--- src/rtl/mc_request_queue_if.sv ---
// rtl/mc_request_queue_if.sv - parser-side and scheduler-side signal bundle for mc_request_queue
interface mc_request_queue_if #(
  parameter int DEPTH  = 16,
  parameter int TIME_W = 12,
  parameter int CMD_W  = 12,
  parameter int ADDR_W = 36
);
  localparam int CNT_W = $clog2(DEPTH) + 1;

  logic                            data_rdy;
  logic [TIME_W+CMD_W+ADDR_W-1:0]  data_read;
  logic                            data_req;
  logic                            shutdown;
  logic                            out_valid;
  logic                            out_ready;
  logic [1:0]                      out_cmd;
  logic [15:0]                     out_row;
  logic [1:0]                      out_bg;
  logic [1:0]                      out_bank;
  logic [10:0]                     out_col;
  logic [TIME_W-1:0]               out_time;
  logic [CNT_W-1:0]                count;
  logic                            full;
  logic                            empty;
  logic                            err_cmd;
  logic                            overflow;
  logic                            drained;

  modport master (
    output data_rdy, data_read, shutdown, out_ready,
    input  data_req, out_valid, out_cmd, out_row, out_bg, out_bank, out_col, out_time,
    input  count, full, empty, err_cmd, overflow, drained
  );

  modport slave (
    input  data_rdy, data_read, shutdown, out_ready,
    output data_req, out_valid, out_cmd, out_row, out_bg, out_bank, out_col, out_time,
    output count, full, empty, err_cmd, overflow, drained
  );
endinterface

--- src/rtl/mc_request_queue.sv ---
// rtl/mc_request_queue.sv - time-gated trace request FIFO with DDR4 address decode
module mc_request_queue #(
  parameter int DEPTH   = 16,
  parameter int TIME_W  = 12,
  parameter int CMD_W   = 12,
  parameter int ADDR_W  = 36,
  parameter int CYCLE_W = 64
) (
  input  logic               clock,
  input  logic               reset,
  input  logic [CYCLE_W-1:0] cycle,
  mc_request_queue_if.slave  bus
);
  localparam int PTR_W = $clog2(DEPTH);
  localparam int CNT_W = PTR_W + 1;
  // Only addr[33:3] is kept; the top two bits and the byte select never leave the queue.
  localparam int KEEP_W = 31;
  localparam int ENT_W  = TIME_W + 2 + KEEP_W;

  logic [ENT_W-1:0]  mem [DEPTH];
  logic [PTR_W-1:0]  head;
  logic [PTR_W-1:0]  tail;
  logic [CNT_W-1:0]  count_r;
  logic [CNT_W-1:0]  count_next;
  logic              data_req_r;
  logic              err_r;
  logic              ovf_r;
  logic              drained_r;
  logic              shut_seen;

  logic              full_w;
  logic              empty_w;
  logic              cmd_ok;
  logic              enq;
  logic              deq;
  logic              valid_w;

  logic [ENT_W-1:0]  head_ent;
  logic [TIME_W-1:0] head_time;
  logic [1:0]        head_cmd;
  logic [KEEP_W-1:0] head_addr;

  logic [TIME_W-1:0] in_time;
  logic [CMD_W-1:0]  in_cmd;
  logic [KEEP_W-1:0] in_addr;

  assign in_time = bus.data_read[TIME_W+CMD_W+ADDR_W-1 -: TIME_W];
  assign in_cmd  = bus.data_read[CMD_W+ADDR_W-1 -: CMD_W];
  assign in_addr = bus.data_read[33:3];

  assign full_w  = (count_r == CNT_W'(DEPTH));
  assign empty_w = (count_r == '0);
  assign cmd_ok  = (in_cmd <= CMD_W'(2));

  assign head_ent  = mem[head];
  assign head_time = head_ent[ENT_W-1 -: TIME_W];
  assign head_cmd  = head_ent[KEEP_W+1 -: 2];
  assign head_addr = head_ent[KEEP_W-1:0];

  assign valid_w = !empty_w && (cycle >= {{(CYCLE_W-TIME_W){1'b0}}, head_time});
  assign deq     = valid_w && bus.out_ready;
  // A full queue still accepts a word when the head leaves on the same edge.
  assign enq     = bus.data_rdy && cmd_ok && (!full_w || deq);

  assign count_next = count_r + {{(CNT_W-1){1'b0}}, enq} - {{(CNT_W-1){1'b0}}, deq};

  always_ff @(posedge clock) begin
    if (enq) begin
      mem[tail] <= {in_time, in_cmd[1:0], in_addr};
    end
  end

  always_ff @(posedge clock) begin
    if (reset) begin
      head       <= '0;
      tail       <= '0;
      count_r    <= '0;
      data_req_r <= 1'b0;
      err_r      <= 1'b0;
      ovf_r      <= 1'b0;
      drained_r  <= 1'b0;
      shut_seen  <= 1'b0;
    end else begin
      if (enq) tail <= tail + PTR_W'(1);
      if (deq) head <= head + PTR_W'(1);
      count_r    <= count_next;
      data_req_r <= (count_next <= CNT_W'(DEPTH-2)) && !bus.shutdown;
      err_r      <= bus.data_rdy && !cmd_ok;
      ovf_r      <= bus.data_rdy && cmd_ok && full_w && !deq;
      shut_seen  <= shut_seen || bus.shutdown;
      drained_r  <= (shut_seen || bus.shutdown) && empty_w;
    end
  end

  // head_addr holds addr[33:3], so addr[n] sits at head_addr[n-3].
  always_comb begin
    bus.out_cmd  = '0;
    bus.out_row  = '0;
    bus.out_bg   = '0;
    bus.out_bank = '0;
    bus.out_col  = '0;
    bus.out_time = '0;
    if (!empty_w) begin
      bus.out_cmd  = head_cmd;
      bus.out_row  = head_addr[30:15];
      bus.out_bank = head_addr[6:5];
      bus.out_bg   = head_addr[4:3];
      bus.out_col  = {head_addr[14:7], head_addr[2:0]};
      bus.out_time = head_time;
    end
  end

  assign bus.out_valid = valid_w;
  assign bus.data_req  = data_req_r;
  assign bus.count     = count_r;
  assign bus.full      = full_w;
  assign bus.empty     = empty_w;
  assign bus.err_cmd   = err_r;
  assign bus.overflow  = ovf_r;
  assign bus.drained   = drained_r;
endmodule
--- src/flat_wrapper.sv ---
// flat-port wrapper written by rule: the top's interface ports become plain ports
module mc_request_queue_flat 
#(
  parameter int DEPTH   = 16,
  parameter int TIME_W  = 12,
  parameter int CMD_W   = 12,
  parameter int ADDR_W  = 36,
  parameter int CYCLE_W = 64
)
  (clock, reset, cycle, bus_data_rdy, bus_data_read, bus_shutdown, bus_out_ready, bus_data_req, bus_out_valid, bus_out_cmd, bus_out_row, bus_out_bg, bus_out_bank, bus_out_col, bus_out_time, bus_count, bus_full, bus_empty, bus_err_cmd, bus_overflow, bus_drained);
  mc_request_queue_if #(.DEPTH(DEPTH), .TIME_W(TIME_W), .CMD_W(CMD_W), .ADDR_W(ADDR_W)) bus_i ();
  input  logic clock;
  input  logic reset;
  input  logic [CYCLE_W-1:0] cycle;
  input wire logic [$bits(bus_i.data_rdy)-1:0] bus_data_rdy;
  input wire logic [$bits(bus_i.data_read)-1:0] bus_data_read;
  input wire logic [$bits(bus_i.shutdown)-1:0] bus_shutdown;
  input wire logic [$bits(bus_i.out_ready)-1:0] bus_out_ready;
  output wire logic [$bits(bus_i.data_req)-1:0] bus_data_req;
  output wire logic [$bits(bus_i.out_valid)-1:0] bus_out_valid;
  output wire logic [$bits(bus_i.out_cmd)-1:0] bus_out_cmd;
  output wire logic [$bits(bus_i.out_row)-1:0] bus_out_row;
  output wire logic [$bits(bus_i.out_bg)-1:0] bus_out_bg;
  output wire logic [$bits(bus_i.out_bank)-1:0] bus_out_bank;
  output wire logic [$bits(bus_i.out_col)-1:0] bus_out_col;
  output wire logic [$bits(bus_i.out_time)-1:0] bus_out_time;
  output wire logic [$bits(bus_i.count)-1:0] bus_count;
  output wire logic [$bits(bus_i.full)-1:0] bus_full;
  output wire logic [$bits(bus_i.empty)-1:0] bus_empty;
  output wire logic [$bits(bus_i.err_cmd)-1:0] bus_err_cmd;
  output wire logic [$bits(bus_i.overflow)-1:0] bus_overflow;
  output wire logic [$bits(bus_i.drained)-1:0] bus_drained;
  assign bus_i.data_rdy = bus_data_rdy;
  assign bus_i.data_read = bus_data_read;
  assign bus_i.shutdown = bus_shutdown;
  assign bus_i.out_ready = bus_out_ready;
  assign bus_data_req = bus_i.data_req;
  assign bus_out_valid = bus_i.out_valid;
  assign bus_out_cmd = bus_i.out_cmd;
  assign bus_out_row = bus_i.out_row;
  assign bus_out_bg = bus_i.out_bg;
  assign bus_out_bank = bus_i.out_bank;
  assign bus_out_col = bus_i.out_col;
  assign bus_out_time = bus_i.out_time;
  assign bus_count = bus_i.count;
  assign bus_full = bus_i.full;
  assign bus_empty = bus_i.empty;
  assign bus_err_cmd = bus_i.err_cmd;
  assign bus_overflow = bus_i.overflow;
  assign bus_drained = bus_i.drained;
  mc_request_queue #(.DEPTH(DEPTH), .TIME_W(TIME_W), .CMD_W(CMD_W), .ADDR_W(ADDR_W), .CYCLE_W(CYCLE_W)) u_core (.clock(clock), .reset(reset), .cycle(cycle), .bus(bus_i));
endmodule
--- config.mk ---
export PLATFORM = ihp-sg13g2
export DESIGN_NAME = mc_request_queue_flat
export DESIGN_NICKNAME = d
export VERILOG_FILES = /design/src/rtl/mc_request_queue_if.sv /design/src/rtl/mc_request_queue.sv /design/src/flat_wrapper.sv
export SDC_FILE = /design/constraint.sdc
export NUM_CORES = 1
export LEC_CHECK = 0
export ABC_AREA = 1
export BUFFER_PORTS_ARGS = -buffer_cell sg13g2_buf_2
export CAP_MARGIN = 20
export CORE_MARGIN = 20
export CORE_UTILIZATION = 56
export CTS_BUF_LIST = sg13g2_buf_8
export DETAILED_ROUTE_END_ITERATION = 10
export PLACE_DENSITY = 0.89
export SLEW_MARGIN = 20
export SYNTH_ARGS = -nofsm -noshare
export SYNTH_HDL_FRONTEND = slang
export SYNTH_SLANG_ARGS = --single-unit
--- constraint.sdc ---
create_clock -name clock -period 2.1 [get_ports clock]
set_input_delay 0.42 -clock clock [delete_from_list [all_inputs] [get_ports clock]]
set_output_delay 0.42 -clock clock [all_outputs]
set_load 0.05 [all_outputs]
==> flow_metrics.tcl <==
set metrics [dict create \
    outcome "complete, but fails checks" \
    maxClockFrequency_ghz 0.2967 \
    timing.max_cap.violations 0 \
    netlist_instances 4142 \
    grt_pass1_wl_mm 276.3 \
    area.sequential_mm2 0.03635 \
    crit_path_end_kind "flop" \
    cp.required_ps 2330 \
    design.portCount 186 \
    drive_above_1_share_pct 17.88 \
    gr-total-overflow 0 \
    drt-wirelength-per-cell_um 38.39 \
    wirelength_mm 221.3 \
    synth.distinct_cells 31 \
    overall_global_routing_resource_usage_pct 15.70 \
    chipWidth_um 386.8 \
    fin_crit_ps 3371 \
    cts.sinks 742 \
    synth.yosys.warnings 1 \
    detailedPlacementHpwl_mm 113.1 \
    syn-mean-instance-area_um2 16.26 \
    final_antenna_net_count 0 \
    vias_per_cell 7.317 \
    cts_inserted_buffers 110 \
    routedLengthmetal2_mm 94.36 \
    p_per_area_mw_per_mm2 381.1 \
    finish_stage_setup_viols 786 \
    port-buffer-count 180 \
    post_cts_hold_buffer_count 0 \
    routed_vias 42180 \
    num_tap_cells 0 \
    design.final.nets 5892 \
    critical_path_buf_inv_count 8 \
    antenna_cells 0 \
    cellLeakagePower_uw 2.893 \
    pins_over_their_fanout_limit 1 \
    layout_commonest_cell "sg13g2_o21ai_1" \
    netlist_area_mm2 0.06735 \
    worst_margin_slew_ps 362.6 \
    post_synth_main_area_contributors "sg13g2_dfrbpq_1, sg13g2_o21ai_1, sg13g2_nand2_1" \
    cts.reportedPaths.clkPinSlew_ps 40 \
    postLayoutSetupSlackWorst_ps -1271 \
    wl_metal4_mm 47.97 \
    drt_iter0_drc 6127 \
    fin_hold_ws_ps 187.8 \
    tritoncts "done" \
    worst_skew_pair_later_pin_latency_ps 410 \
    finClkSkew_ps 21.31 \
    core_box_area_mm2 0.1192 \
    hold_viol_final 0 \
    antenna_found_initial 0 \
    netlist.top_cell.by_area "sg13g2_dfrbpq_1" \
    die_area_mm2 0.1496 \
    final.period_utilization_pct 160.5 \
    place_congestion 0.4728 \
    final.fill_count 4177 \
    synth_top_cell_area_share_pct 53.97 \
    ys_seq_area_share_pct 53.97 \
    synth_register_bits 742 \
    row_count 91 \
    path_delay_family "simple AND/OR/NAND/NOR gates" \
    cts_root_buf "sg13g2_buf_8" \
    cts_htree_levels 4 \
    timing.critical_path.slowest_stage_cell "sg13g2_dfrbpq_2" \
    dr.pass1.iters 5 \
    pnr_total_power_uw 32860 \
    critical_path_peak_fanout 8 \
    initial_utilization_pct 56.50 \
    metal3WireLength_mm 77.18 \
    clock_path_buffers 3 \
    multi_input_area_mm2 0.02428 \
    die_h_um 386.8 \
    grt_max_degree 17 \
    critical_path.startpoint_type "flop" \
    syn_to_final_growth_pct 28.03 \
    hold_class "input port to flop" \
    critical_path_arrival_ps 3600 \
    slew_viol_final 0 \
    grt_setup_unrepaired "true" \
    timing.critical_path.slowest_cell_delay_ps 290 \
    violated_checks "fanout limit, setup timing" \
    drc 0 \
    slew_headroom_pct 85.54 \
    grt_pass1_vias 36191 \
    timing_worst_setup_path_type "flop to flop" \
    most_used_cells_in_the_layout_excluding_fill_and_tap_cells "sg13g2_o21ai_1, sg13g2_tiehi, sg13g2_dfrbpq_1, sg13g2_nand2_1, sg13g2_buf_1" \
    power.ir.vdd_worst_v 0.01340 \
]
## stage by stage
step           utilization [%]  setup TNS (ps)  area [um^2]  worst slack (ps)  instances
2_1_floorplan                -          -30570        72950            -148.3       4883
3_5_place_dp             66.01         -370960        78690            -685.7       5561
5_1_grt                  72.33         -885000        86230             -1402       5765
4_1_cts                  70.98         -386990        84610            -621.0       5716
6_report                 72.33         -790940        86230             -1271       5765
3_3_place_gp             66.00         -297700        78680            -587.4       5559
## cells in the mapped netlist, drive strengths merged
cell type	count
nand3	232
a21o	78
xnor2	4
nor2b	8
nand2	826
nand3b	6
buf	369
and3	15
nor3	10
nand2b	42
or2	2
dfrbpq	742
nand4	8
inv	325
tiehi	1
o21ai	1037
a21oi	354
mux2	3
nor2	61
nor4	17
a22oi	2
## path summary, 6_finish.rpt
path / start / to / slack [ps] / cells after the start
worst max register to register: flop / u_core.mem[1][34] / -1270 / 26
worst max-delay path: flop / u_core.mem[1][34] / -1270 / 26
worst min-delay path: bus_data_read[30] / u_core.mem[15][27] / 190 / 3
worst min register to register: u_core.mem[1][21] / u_core.mem[1][21] / 290 / 2
## state kept, by name, indices dropped and copies added (netlist names), named ones only
| signal | cells |
|---|---|
| u_core.shut_seen | 1 |
| u_core.bus.drained | 1 |
| u_core.head | 4 |
| u_core.mem | 720 |
| u_core.tail | 4 |
| u_core.bus.count | 5 |
| u_core.bus.err_cmd | 1 |
| u_core.bus.data_req | 1 |
| u_core.bus.overflow | 1 |
## cell type report
type	count	area share (%)
flip-flops and latches	742	42.16
multi-input cells	2705	28.16
repair buffers	1137	18.23
tie cells	742	6.245
clock buffers	113	3.091
inverters	325	2.111
clock inverters	1	0.008417
## layer usage
layer,vias to the layer above,share of wire (%),GRT usage [%]
Metal5,-,0.83,0.05465
Metal4,244,22,3.930
Metal3,5458,35,20.83
Metal2,19532,43,40.37
Metal1,16946,-,-
## cells by family after synthesis
family | share of synthesized area, %
AOI/OAI and AO/OA | 20.26
xor gates and xnor gates | 0.08621
buffers and inverters | 10.28
DFF | 53.97
muxes | 0.08082
other | 0.01078
and+or+nand+nor | 15.32
## what timing repair did
item                                    in CTS  in global routing
setup buffers                               41                 59
endpoints found under the setup margin     784                786
gates resized for setup                    420                161
pin swaps                                   99                 29
## tightest hold or removal path: stages
cell            delay, ps
sg13g2_buf_2           60
sg13g2_nand2_1         40
sg13g2_o21ai_1         40
## where the power goes
part	total, uW	switching [uW]	internal (uW)
Sequential	19100	37.0	19100
Combinational	5810	3820	1980
Clock	7920	3950	3970
Total	32900	7810	25100
No activity file was read; power rests on OpenSTA's default activity.
